[src/rtl/pipelined_csel_adder_pkg.sv]
// Shared constants and helpers for the pipelined carry-select adder.
// Defaults, stage-count derivation and parameter legality check.
package pipelined_csel_adder_pkg;

  localparam int DEF_WIDTH = 32;
  localparam int DEF_CHUNK = 8;
  localparam int DEF_BLOCK = 4;

  typedef enum logic {
    OP_ADD = 1'b0,
    OP_SUB = 1'b1
  } op_e;

  function automatic int stages_of(
    input int w,
    input int c
  );
    return w / c;
  endfunction

  // 0+1+...+k; sizes the triangular per-stage sum and operand buses
  function automatic int tri_of(input int k);
    return (k * (k + 1)) / 2;
  endfunction

  function automatic bit legal(
    input int w,
    input int c,
    input int b
  );
    return (w > 0) && (c > 0) && (b > 0) &&
           (w % c == 0) && (c % b == 0);
  endfunction

endpackage

[src/rtl/pipelined_csel_adder_csel_block.sv]
// BLOCK-bit carry-select slice: both carry-in cases precomputed.
// Ports: x, y operands; cin selects the result; s sum, cout carry.
module csel_block #(
  parameter int W = 4
) (
  input  logic [W-1:0] x,
  input  logic [W-1:0] y,
  input  logic         cin,
  output logic [W-1:0] s,
  output logic         cout
);

  logic [W:0] r0;
  logic [W:0] r1;

  assign r0 = {1'b0, x} + {1'b0, y};
  assign r1 = {1'b0, x} + {1'b0, y} + {{W{1'b0}}, 1'b1};

  assign {cout, s} = cin ? r1 : r0;

endmodule

[src/rtl/pipelined_csel_adder.sv]
// Pipelined carry-select add/sub, CHUNK bits resolved per stage.
// Ports: valid/ready in (a,b,cin,sub), valid/ready out (sum,cout,ovf).
module pipelined_csel_adder
  import pipelined_csel_adder_pkg::*;
#(
  parameter int WIDTH = DEF_WIDTH,
  parameter int CHUNK = DEF_CHUNK,
  parameter int BLOCK = DEF_BLOCK
) (
  input  logic             clk,
  input  logic             rst_n,
  input  logic             in_valid,
  output logic             in_ready,
  input  logic [WIDTH-1:0] a,
  input  logic [WIDTH-1:0] b,
  input  logic             cin,
  input  logic             sub,
  output logic             out_valid,
  input  logic             out_ready,
  output logic [WIDTH-1:0] sum,
  output logic             cout,
  output logic             ovf
);

  localparam int STAGES = stages_of(WIDTH, CHUNK);
  localparam int NB     = CHUNK / BLOCK;
  localparam int S_TOT  = CHUNK * tri_of(STAGES);
  localparam int R_TOT  = (STAGES > 1) ?
                          CHUNK * tri_of(STAGES - 1) : 1;

  if (!legal(WIDTH, CHUNK, BLOCK)) begin : g_bad
    $error("WIDTH/CHUNK/BLOCK must divide evenly");
  end

  // Stage k owns s[(k+1)*CHUNK] resolved bits and the
  // (STAGES-1-k)*CHUNK unconsumed operand bits, packed back to back.
  logic [STAGES-1:0] v_q, v_d;
  logic [STAGES-1:0] c_q, c_d;
  logic [S_TOT-1:0]  s_q, s_d;
  logic [R_TOT-1:0]  ra_q, ra_d;
  logic [R_TOT-1:0]  rb_q, rb_d;
  logic              ovf_q, ovf_d;

  logic             stall;
  logic [WIDTH-1:0] beff;
  logic             c0;

  assign stall = v_q[STAGES-1] & ~out_ready;
  assign beff  = (op_e'(sub) == OP_SUB) ? ~b : b;
  assign c0    = (op_e'(sub) == OP_SUB) | cin;

  if (STAGES == 1) begin : g_norem
    assign ra_d = '0;
    assign rb_d = '0;
  end

  for (genvar k = 0; k < STAGES; k++) begin : g_stage
    localparam int SO = CHUNK * tri_of(k);
    localparam int RO = CHUNK * (tri_of(STAGES - 1) -
                                 tri_of(STAGES - 1 - k));
    localparam int RW = CHUNK * (STAGES - 1 - k);

    logic [CHUNK-1:0] xa;
    logic [CHUNK-1:0] xb;
    logic [CHUNK-1:0] sc;
    logic             ci;

    if (k == 0) begin : g_src
      assign xa     = a[CHUNK-1:0];
      assign xb     = beff[CHUNK-1:0];
      assign ci     = c0;
      assign v_d[0] = in_valid;
      assign s_d[SO +: CHUNK] = sc;
      if (RW > 0) begin : g_rem
        assign ra_d[RO +: RW] = a[WIDTH-1:CHUNK];
        assign rb_d[RO +: RW] = beff[WIDTH-1:CHUNK];
      end
    end else begin : g_src
      localparam int PSO = CHUNK * tri_of(k - 1);
      localparam int PRO = CHUNK * (tri_of(STAGES - 1) -
                                    tri_of(STAGES - k));
      assign xa     = ra_q[PRO +: CHUNK];
      assign xb     = rb_q[PRO +: CHUNK];
      assign ci     = c_q[k-1];
      assign v_d[k] = v_q[k-1];
      assign s_d[SO +: (k + 1) * CHUNK] =
        {sc, s_q[PSO +: k * CHUNK]};
      if (RW > 0) begin : g_rem
        assign ra_d[RO +: RW] = ra_q[PRO + CHUNK +: RW];
        assign rb_d[RO +: RW] = rb_q[PRO + CHUNK +: RW];
      end
    end

    // Select chain: each block's carry picks the next block's result
    for (genvar j = 0; j < NB; j++) begin : g_blk
      logic bci;
      logic bco;
      if (j == 0) begin : g_ci
        assign bci = ci;
      end else begin : g_ci
        assign bci = g_blk[j-1].bco;
      end
      csel_block #(
        .W (BLOCK)
      ) u_blk (
        .x    (xa[j*BLOCK +: BLOCK]),
        .y    (xb[j*BLOCK +: BLOCK]),
        .cin  (bci),
        .s    (sc[j*BLOCK +: BLOCK]),
        .cout (bco)
      );
    end

    assign c_d[k] = g_blk[NB-1].bco;

    // Top chunk carries both sign bits (a and effective b)
    if (k == STAGES - 1) begin : g_ovf
      assign ovf_d = (xa[CHUNK-1] == xb[CHUNK-1]) &&
                     (sc[CHUNK-1] != xa[CHUNK-1]);
    end
  end

  always_ff @(posedge clk or negedge rst_n) begin
    if (!rst_n) begin
      v_q   <= '0;
      c_q   <= '0;
      s_q   <= '0;
      ra_q  <= '0;
      rb_q  <= '0;
      ovf_q <= 1'b0;
    end else if (!stall) begin
      v_q   <= v_d;
      c_q   <= c_d;
      s_q   <= s_d;
      ra_q  <= ra_d;
      rb_q  <= rb_d;
      ovf_q <= ovf_d;
    end
  end

  assign in_ready  = ~stall;
  assign out_valid = v_q[STAGES-1];
  assign sum       = s_q[S_TOT-1 -: WIDTH];
  assign cout      = c_q[STAGES-1];
  assign ovf       = ovf_q;

endmodule

[config.mk]
export PLATFORM = asap7
export DESIGN_NAME = pipelined_csel_adder
export DESIGN_NICKNAME = d
export VERILOG_FILES = /design/src/rtl/pipelined_csel_adder_pkg.sv /design/src/rtl/pipelined_csel_adder_csel_block.sv /design/src/rtl/pipelined_csel_adder.sv
export SDC_FILE = /design/constraint.sdc
export NUM_CORES = 1
export LEC_CHECK = 0
export ABC_AREA = 1
export ABC_CLOCK_PERIOD_IN_PS = 520
export BUFFER_PORTS_ARGS = -buffer_cell BUFx2_ASAP7_75t_R
export CAP_MARGIN = 30
export CORE_MARGIN = 1
export CORE_UTILIZATION = 33
export CORNER = BC
export CTS_BUF_LIST = BUFx8_ASAP7_75t_R
export CTS_CLUSTER_SIZE = 8
export DETAILED_ROUTE_END_ITERATION = 8
export PLACE_DENSITY = 0.53
export SLEW_MARGIN = 30
export SYNTH_ARGS = -nofsm -noshare
export SYNTH_HDL_FRONTEND = slang
export SYNTH_SLANG_ARGS = --single-unit
[constraint.sdc]
# times in ps, capacitances in fF
create_clock -name clk -period 520 [get_ports clk]
set_input_delay 104 -clock clk [delete_from_list [all_inputs] [get_ports clk]]
set_output_delay 104 -clock clk [all_outputs]
set_load 0.5 [all_outputs]
; Word level (Yosys, flattened, before mapping)
; Index checks and enable logic that the tools add are counted.
[totals]
regBits = 185
inputBits = 70
output_inout_bits = 36
word_cells = 39
[classes]
addsub = 16
n_eq_ne = 2
n_mux = 9
bitwise_logic = 5
n_reduce_logical = 1
[ops]
columns = cell, n
row1 = 4-bit by 4-bit adder with 5-bit output, 8
row2 = 5-bit by 1-bit adder with 5-bit output (second input constant), 8
row3 = 5-bit two-way mux, 8
row4 = 32-bit two-way mux, 1
row5 = 32-bit NOT, 1
row6 = 1-bit NOT, 2
row7 = 1-bit AND, 1
row8 = 1-bit equality test, 1
row9 = 1-bit logical AND, 1
row10 = 1-bit != test, 1
row11 = 1-bit OR, 1

; Longest topological paths before layout
; Gate-level depths: netlist of run 1.
[logic_depth]
ltp_word = 6
depth_mapped = 12
ltp_nobuf = 12

; Hierarchy
; Synthesis of run 1 repeated with hierarchy kept, for this count alone.
[hier_totals]
cells_unflattened = 1147
hier_area_um2 = 161.036
[modules_own_cells]
columns = mod, n_inst, cells_each, area_each_um2, seq_area_each_um2
row1 = pipelined_csel_adder, 1, 771, 121.145, 70.130
row2 = csel_block, 8, 47, 4.986, 0.000

; Least setup slack after synthesis of run 1
; Ideal clock, no wire load.
[synth_path]
path_kind = in2reg
from = in sub
to = reg c_q[0]
setup_time_ps = 14.8
arrival_ps = 317.7
required_ps = 505.2
path_slack_ps = 187.5
stages = 9
path_buffers = 3
path_cell_list = BUFx12f -> BUFx6f -> BUFx2 -> XNOR2x2 -> FAx1 -> INVx1 -> OAI21x1 -> AO21x1 -> AO21x1
[synth_between]
elab_chain_cells = 5
word_cells_on_any_way = 8
cone_classes = add/sub (4) / mux (3) / bitwise (1)
[synth_lines]
columns = item, line
row1 = "start, declared", pipelined_csel_adder.sv:17  ; input logic sub,
row2 = 32-bit two-way mux, pipelined_csel_adder.sv:49  ; assign beff = (op_e'(sub) == OP_SUB) ? ~b : b;
row3 = 4-bit by 4-bit adder with 5-bit output, "pipelined_csel_adder_csel_block.sv:16, pipelined_csel_adder_csel_block.sv:17"
row4 = 5-bit by 1-bit adder with 5-bit output, pipelined_csel_adder_csel_block.sv:17  ; assign r1 = {1'b0, x} + {1'b0, y} + {{W{1'b0}}, 1'b1};
row5 = 5-bit two-way mux, pipelined_csel_adder_csel_block.sv:19  ; assign {cout, s} = cin ? r1 : r0;
row6 = 5-bit two-way mux (*), pipelined_csel_adder_csel_block.sv:19
row7 = "end signal, assigned", pipelined_csel_adder.sv:126  ; c_q <= '0;
row8 = "end signal, assigned", pipelined_csel_adder.sv:133  ; c_q <= c_d;
row9 = "end, declared", pipelined_csel_adder.sv:38  ; logic [STAGES-1:0] c_q, c_d;
; Every way passes the cells marked *; elsewhere a longest branch is shown, timed or not.
; A chain may end at the register's enable or synchronous reset.

; Worst setup path in the final report of run 1
[layout_path]
from = in out_ready
to = out in_ready
[layout_between]
elab_chain_cells = 3
[layout_lines]
columns = item, line
row1 = "start, declared", pipelined_csel_adder.sv:19  ; input logic out_ready,
row2 = 1-bit NOT, pipelined_csel_adder.sv:48  ; assign stall = v_q[STAGES-1] & ~out_ready;
row3 = 1-bit AND, pipelined_csel_adder.sv:48
row4 = 1-bit NOT, pipelined_csel_adder.sv:141  ; assign in_ready = ~stall;
row5 = "end, declared", pipelined_csel_adder.sv:13  ; output logic in_ready,
; Every way passes these cells.

==> results_dict.tcl, run 1 <==
set metrics [dict create \
    m2Wirelength_um 980 \
    finalCritPeriodShare_pct 73.1 \
    synthesis.instances 962 \
    ys_seq_area_share_pct 49.7 \
    die_w_um 22.7 \
    final_cells 1373 \
    grt_use_total_pct 5.93 \
    p_sw_uw 1030 \
    worstPathRequired_ps 416 \
    cts_hold_buffers 0 \
    start_util_pct 33.3 \
    cts_resized 0 \
    dr_total_vias 8126 \
    final_hold_viol_count 0 \
    io_buffer_count 105 \
    p_sw_share_pct 37.3 \
    path_clk_slew_ps 14 \
    die_h_um 22.7 \
    htreeDepth 4 \
    num_antenna_cells 0 \
    yosys_warnings 1 \
    grt_pass1_wl_um 3850 \
    grt_setup_unrepaired "no" \
    synth_top_area_cell "DFFASRHQNx1" \
    synth_most_common_cell "DFFASRHQNx1" \
    p_clk_share_pct 13.2 \
    wire_per_inst_um 1.72 \
    clk_latency_ps 51 \
    syn_area_um2 141 \
    synth_area_leaders "DFFASRHQNx1 (50%), AO21x1 (11%), NOR2x1 (9.9%), XOR2x2 (6.3%), INVx1 (4.1%)" \
    root_buffer "BUFx8" \
    cap_viol_max_count 0 \
    clock.fmax_mhz 2630 \
    postCtsSetupRepairBufs 0 \
    intPower_uw 1740 \
    route.detailed.drc 0 \
    syn_avg_cell_area_um2 0.147 \
    synthArstFlopShare_pct 100 \
    post-dp-hpwl_um 1660 \
    via_per_inst 5.92 \
    drv_slew 0 \
    ir_worst_vdd_mv 4.17 \
    worstPathArrival_ps 276 \
    max-slew-margin-rel_pct 53.6 \
    hold_start "v_q[2]" \
    num_rows 76 \
    critPathLaunchType "primary input" \
    dpl.cell_count 1340 \
    cts_tree "done" \
    first_pass_iters 4 \
    tightest_slew_ps 149 \
    grt_pass1_vias 7708 \
    cts.sink_count 185 \
    grt_max_degree 98 \
    power_density_mw_per_mm2 17200 \
    hold_class "flip-flop to flip-flop" \
    setup_viol 0 \
    fp.dieArea_um2 514 \
    cp_max_fo 51 \
    synth_top_area_share_pct 49.7 \
    critPathKind "primary input to output pin" \
    seqPwrFrac_pct 37.7 \
    yosysUniqueCellTypes 28 \
    cp-end-kind "output pin" \
    ys_seq_elements 185 \
    status "finished clean" \
    setup-tns-final_ps 0 \
    core_um2 423 \
    drive_gt1_share_pct 22.4 \
    crit_start "out_ready" \
    drt-total-wl_um 2360 \
    period_minus_slack_ps 380 \
    p_leak_uw 0.0734 \
    cts-buffers-inserted 17 \
    io_pins 106 \
    total_power_uw 2770 \
    fin_nets 1298 \
    worstHoldPathCells 1 \
    place.gp.congestion 0.554 \
    synthTopCellsByCount "DFFASRHQNx1 (185), AO21x1 (171), NOR2x1 (159)" \
    wl_m4_um 132 \
    wl_m3_um 1170 \
    first_iter_violations 178 \
    cts.path.max_buffers 2 \
    layout-area-overhead-vs-synth_pct 14.3 \
    pwr-share-comb_pct 49.1 \
    ant_nets 0 \
    gr-total-overflow 0 \
    fin_worst_skew_ps 4.80 \
    rr_worst_depth 9 \
    synth-main-ff-cell "DFFASRHQNx1" \
    r2r_start "ra_q[40]" \
]
-- state kept, by name (all words and copies together), names as in the netlist --
register	cells
c_q	4
ovf	1
ra_q	48
rb_q	48
s_q	80
v_q	4
-- power by group through the flow --
stage / sequential (uW) / combinational, uW / clock, uW
finish: 1040 / 1360 / 366
global route: 1060 / 1440 / 392
CTS: 1050 / 1370 / 377
detailed placement: 1060 / 1370 / 0
global placement: 1060 / 1360 / 0
floorplan: 1040 / 1250 / 0
-- layer usage --
layer / GRT usage [%] / share of wire, %
M7: 0 / 0
M6: 0 / 0
M5: 2.10 / 3.5
M4: 1.76 / 5.6
M3: 11.8 / 49
M2: 13.4 / 41
-- logic make-up (layout without fill, tap and decap cells) --
group                    Yosys count  in the layout  share of synthesized area (%)
buffers and inverters            208            283                           8.19
adder cells (fa/ha/maj)           25             25                           3.36
flip-flops                       185            185                           49.7
other                              1            185                         0.0310
AND/OR/NAND/NOR                  251            251                           15.9
XOR/XNOR                          68             68                           7.77
AO/OA/AOI/OAI                    224            224                           15.1
-- metrics by stage --
step / hold WS [ps] / cell area [um^2] / setup WS [ps] / utilization (%)
finish: 38.0 / 161 / 140 / 38.1
global route: 38.8 / 161 / 126 / 38.1
CTS: 37.7 / 161 / 139 / 38.0
detailed placement: 38.3 / 157 / 118 / 37.0
global placement: 38.0 / 157 / 121 / 37.0
floorplan: 36.9 / 149 / 187 / -
-- cells in the final DEF (no fill, tap or decap), types with 9 or more instances in the layout --
cell type / n
AND2x2: 45
AND3x1: 10
AO21x1: 171
AOI21x1: 21
BUFx2: 104
BUFx3: 9
BUFx8: 18
DFFASRHQNx1: 185
FAx1: 20
INVx1: 136
NAND2x1: 26
NOR2x1: 158
OAI21x1: 20
TIEHIx1: 185
XNOR2x2: 9
XOR2x2: 55
-- worst max-delay path: stages --
cell	delay (ps)
BUFx2	13
NOR2x2	32
INVx3	66
BUFx2	33
-- final cells by class --
cell class                 count  area (um^2)
tap                          152         4.43
tie                          185         8.09
clock buffer                  18         3.15
sequential                   185         70.1
clock inverter                14         1.01
multi-input combinational    568         59.4
fill                        2114          262
timing repair buffer         118         9.23
inverter                     133         5.85
-- worst paths after layout --
kind,to,slack (ps)
max,in_ready,140
min,v_q[3],38
max reg2reg,s_q[77],215
min reg2reg,v_q[3],38
max in group asynchronous,s_q[47],357
min in group asynchronous,ra_q[20],65
No activity file was read; power rests on OpenSTA's default activity.
==> inputs of run 2 (changes only) <==
- ABC_CLOCK_PERIOD_IN_PS: 520 -> 324
- PLACE_DENSITY: 0.53 -> 0.54
- clock period: 520 -> 324 ps (I/O delays scaled with it)
==> run 2 against run 1 <==
  * Via count is 1.5% lower
  * Hold slack worse by 14 ps
  * Clock power is 63% higher
  * Global-route usage is 0.057 points lower
  * Non-clock buffer count is 4 higher
  * Combinational power is 61% higher
  * Critical path depth is 5 higher
  * Critical path type is now flip-flop to flip-flop
  * Critical endpoint is now s_q[77]
  * Highest routed layer unchanged
==> results_dict.tcl, run 2 (synthesis results as in run 1) <==
set metrics [dict create \
    status "finished clean" \
    wire_per_inst_um 1.69 \
    first_iter_violations 201 \
    mostFrequentLayoutCells "DFFASRHQNx1 (185), TIEHIx1 (185), AO21x1 (171)" \
    placed_area_um2 157 \
    via_per_inst 5.81 \
    stdcell_area_um2 162 \
    ir_worst_vdd_mv 6.48 \
    die_h_um 22.7 \
    num_antenna_cells 0 \
    layout-area-overhead-vs-synth_pct 14.8 \
    grt_setup_unrepaired "no" \
    cts-buffers-inserted 17 \
    wl_m4_um 123 \
    finalCritPeriodShare_pct 88.9 \
    tightest_slew_ps 193 \
    fin_nets 1302 \
    io_pins 106 \
    ant_nets 0 \
    hold_class "primary input to flip-flop" \
    gr-total-overflow 0 \
    start_util_pct 33.3 \
    postCtsSetupRepairBufs 0 \
    worstPathRequired_ps 361 \
    power_density_mw_per_mm2 27500 \
    fp.dieArea_um2 514 \
    fin_ws_ps 35.9 \
    dr_total_vias 8002 \
    place_ws_ps -0.163 \
    post-dp-hpwl_um 1650 \
    route.detailed.drc 0 \
    grt_use_total_pct 5.87 \
    n_fill_cell 2135 \
    reg_top3 "s_q: 80 flops, ra_q: 48 flops, rb_q: 48 flops" \
    worstPathArrival_ps 325 \
    core_um2 423 \
    cts_resized 0 \
    critPathMaxStageDelay_ps 67 \
    critPathKind "flip-flop to flip-flop" \
    io_buffer_count 105 \
    root_buffer "BUFx8" \
    cpMaxStageDelayCell "FAx1" \
    setup_viol 0 \
    cts.path.max_buffers 2 \
    htreeDepth 4 \
    cts_hold_buffers 0 \
    num_rows 76 \
    fin_worst_skew_ps 4.54 \
    drive_gt1_share_pct 22.9 \
    drv_slew 0 \
    clock.fmax_mhz 3470 \
    cts_tree "done" \
    top_register "s_q" \
    m2Wirelength_um 986 \
    first_pass_iters 3 \
    cp-end-kind "flip-flop" \
    p_leak_uw 0.0737 \
    cap_viol_max_count 0 \
    final_hold_viol_count 0 \
    wl_m3_um 1120 \
    clk_latency_ps 51 \
    drt-total-wl_um 2330 \
    largest_register_ffs 80 \
    grt_pass1_wl_um 3810 \
    grt_pass1_vias 7589 \
    die_w_um 22.7 \
    cp_max_fo 4 \
    max-slew-margin-rel_pct 39.7 \
    path_clk_slew_ps 17 \
    cts.sink_count 185 \
    place.gp.congestion 0.536 \
    period_minus_slack_ps 288 \
    setup-tns-final_ps 0 \
    critPathLaunchType "flip-flop" \
    grt_max_degree 113 \
    crit_chain "INVx1 > MAJx2 > MAJx2 > FAx1 > INVx1 > AOI21x1 > FAx1 > XOR2x2 > AO21x1" \
]
run 2: cell type report:
type / instances / area [um^2] / area share, %
multi-input combinational: 568 / 59.4 / 36.7
tie: 185 / 8.09 / 5.00
timing repair buffer: 122 / 9.46 / 5.84
inverter: 133 / 5.85 / 3.61
clock buffer: 17 / 2.97 / 1.84
clock inverter: 15 / 1.65 / 1.02
tap: 152 / 4.43 / 2.74
sequential: 185 / 70.1 / 43.3
run 2: routing by layer:
layer | global-route usage (%) | up-vias | share of wire [%]
M7 | 0 | - | 0
M6 | 0 | 0 | 0
M5 | 2.36 | 0 | 4.2
M4 | 1.88 | 87 | 5.3
M3 | 11.2 | 219 | 48
M2 | 13.5 | 4484 | 42
M1 | - | 3212 | -
run 2: final timing paths:
check,from,endpoint,slack [ps],depth (start not counted)
worst max-delay path,ra_q[41],s_q[77],36,9
worst min-delay path,a[17],ra_q[9],24,2
worst max register to register,ra_q[41],s_q[77],36,9
worst min register to register,s_q[16],s_q[32],36,1
max in group asynchronous,rst_n,s_q[47],207,2
min in group asynchronous,rst_n,ra_q[20],27,1
run 2: critical path, delay by kind of cell, from the launching register on:
kind	cells	cell delay, ps
AOI/OAI and AO/OA	2	29
xor gates and xnor gates	1	30
adders and majority gates	4	137
buffers and inverters	2	32
DFF	1	44
run 2: where the power goes:
part           switching, uW  total, uW  internal [uW]
Clock                    332        596            264
Sequential               258       1660           1410
Combinational           1070       2190           1120
run 2: metrics by stage:
stage / hold slack (ps) / utilization [%] / power [uW] / cells
6_report: 24.3 / 38.3 / 4450 / 1377
3_5_place_dp: 38.3 / 37.2 / 3900 / 1345
4_1_cts: 19.9 / 38.3 / 4500 / 1377
3_3_place_gp: 38.1 / 37.2 / 3880 / 1345
2_1_floorplan: 36.9 / - / 3670 / 1146
5_1_grt: 20.1 / 38.3 / 4660 / 1377
==> inputs of run 3 (changes only) <==
- ABC_CLOCK_PERIOD_IN_PS: 324 -> 280
- PLACE_DENSITY: 0.54 -> 0.53
- clock period: 324 -> 280 ps (I/O delays scaled with it)
==> run 3 against run 2 <==
  * Non-clock buffer count up 24
  * Core utilization is 0.65 points higher
  * Final cell count increased by 1.7%
  * Sequential power is 16% higher
  * Fmax up 8.3%
  * First-iteration DRC count is 5.0% lower
  * Clock skew is 0.65 ps higher
  * Cell area increased by 1.7%
  * Combinational power increased by 19%
  * Largest power group unchanged
  * Global-route usage hardly changed
  * Critical endpoint is now c_q[2]
  * Register-to-register slack got worse by 22 ps
==> results_dict.tcl, run 3 (synthesis results as in run 1) <==
set metrics [dict create \
    htreeDepth 4 \
    cts_hold_buffers 0 \
    cts-buffers-inserted 17 \
    setup-tns-final_ps 0 \
    wl_m4_um 131 \
    m2Wirelength_um 980 \
    power_density_mw_per_mm2 31800 \
    period_minus_slack_ps 266 \
    worstPathRequired_ps 315 \
    mostFrequentLayoutCells "DFFASRHQNx1 (185), TIEHIx1 (185), AO21x1 (171)" \
    p_sw_share_pct 37.0 \
    critPathMaxStageDelay_ps 54 \
    cpMaxStageDelayCell "DFFASRHQNx1" \
    ant_nets 0 \
    hold_class "primary input to flip-flop" \
    final_hold_viol_count 0 \
    first_pass_iters 3 \
    io_buffer_count 105 \
    reg_top3 "s_q: 80 flops, ra_q: 48 flops, rb_q: 48 flops" \
    grt_pass1_wl_um 3850 \
    drt-total-wl_um 2330 \
    cts_tree "done" \
    critPathLaunchType "flip-flop" \
    multi_input_area_um2 59.4 \
    final_cells 1401 \
    n_fill_cell 2160 \
    critPathKind "flip-flop to flip-flop" \
    clock.fmax_mhz 3760 \
    seqPwrFrac_pct 36.6 \
    core_um2 423 \
    io_pins 106 \
    p_leak_uw 0.0766 \
    worstPathArrival_ps 301 \
    gr-total-overflow 0 \
    total_power_uw 5250 \
    die_h_um 22.7 \
    clk_latency_ps 52 \
    start_util_pct 33.3 \
    cts.sink_count 185 \
    wire_per_inst_um 1.66 \
    setup_viol 0 \
    fp.dieArea_um2 514 \
    finalCritPeriodShare_pct 95.0 \
    die_w_um 22.7 \
    postCtsSetupRepairBufs 0 \
    route.detailed.drc 0 \
    seqCellArea_um2 70.1 \
    p_clk_share_pct 13.6 \
    tightest_slew_ps 138 \
    grt_setup_unrepaired "no" \
    r2r_start "rb_q[24]" \
    p_sw_uw 1940 \
    first_iter_violations 191 \
    cp-end-kind "flip-flop" \
    drive_gt1_share_pct 24.3 \
    intPower_uw 3300 \
    ir_worst_vdd_mv 6.66 \
    top_register "s_q" \
    cap_viol_max_count 0 \
    crit_chain "NOR2x1 > MAJx2 > FAx1 > INVx1 > FAx1 > OAI21x1 > BUFx3 > AOI21x1 > NOR2x1 > AO21x1" \
    drv_slew 0 \
    grt_use_total_pct 5.91 \
    pwr-share-comb_pct 49.8 \
    hold_ws_ps 15.4 \
    fin_nets 1326 \
    post-dp-hpwl_um 1700 \
    cts.path.max_buffers 2 \
    dr_total_vias 8115 \
    num_rows 76 \
    path_clk_slew_ps 17 \
    hold_start "a[19]" \
    largest_register_ffs 80 \
    fin_worst_skew_ps 5.19 \
    status "finished clean" \
    place.gp.congestion 0.535 \
    cp_max_fo 6 \
    via_per_inst 5.79 \
    grt_pass1_vias 7949 \
    root_buffer "BUFx8" \
    max-slew-margin-rel_pct 57.0 \
    utilization_pct 38.9 \
    cts_resized 0 \
    crit_start "rb_q[24]" \
    num_antenna_cells 0 \
    layout-area-overhead-vs-synth_pct 16.8 \
    grt_max_degree 107 \
    dpl.cell_count 1368 \
    wl_m3_um 1130 \
]
[run 3: cell types whose count changed in the layout (fill, tap and decap cells not counted)]
| cell | previous run | this run |
|---|---|---|
| INVx4 | 2 | 1 |
| CKINVDCx6p67 | 0 | 1 |
| BUFx16f | 0 | 1 |
| BUFx24 | 0 | 1 |
| BUFx8 | 17 | 19 |
| INVx5 | 4 | 6 |
| BUFx3 | 12 | 33 |
| BUFx6f | 5 | 6 |
| INVx3 | 4 | 2 |
| CKINVDCx5p33 | 2 | 0 |
[run 3: cell type report]
type,instances,share of cell area (%)
multi-input cells,568,36.1
flip-flops and latches,185,42.6
well taps,152,2.69
clock buffers,19,2.02
tie cells,185,4.91
clock inverters,13,0.805
repair buffers,146,7.41
inverters,133,3.55
[run 3: power groups by stage]
stage	Clock (uW)	Combinational [uW]	Sequential (uW)
floorplan	0	2320	1930
global placement	0	2610	1950
detailed placement	0	2630	1950
CTS	731	2640	1930
global route	759	2770	1950
finish	713	2610	1920
[run 3: final timing paths]
kind / slack, ps / depth (start not counted) / endpoint
hold reg to reg: 36 / 1 / ra_q[29]
max in group asynchronous: 184 / 2 / s_q[55]
min in group asynchronous: 27 / 1 / ra_q[42]
hold / removal: 15 / 2 / ra_q[11]
setup reg to reg: 14 / 10 / c_q[2]
setup / recovery: 14 / 10 / c_q[2]
[run 3: routing by layer]
layer  vias up  GRT usage (%)  part of all wire [%]
M1        3258              -                     -
M2        4521           13.3                    42
M3         252           11.7                    48
M4          84           1.81                   5.6
M5           0           2.22                   3.8
M6           0              0                     0
M7           -              0                     0
[run 3: metrics by stage]
stage	cell area [um^2]	worst slack [ps]
after global routing	165	4.10
final	165	14.0
after global placement	160	-17.9
after floorplan	149	-2.98
after CTS	164	13.6
after detailed placement	160	-19.6
[run 3: worst max-delay path: cells and delay by family (launching register included)]
family / cells / cell delay (ps)
buf+inv: 2 / 34
simple gates: 2 / 25
fa+ha+maj: 3 / 89
flops: 1 / 54
compound gates: 3 / 46
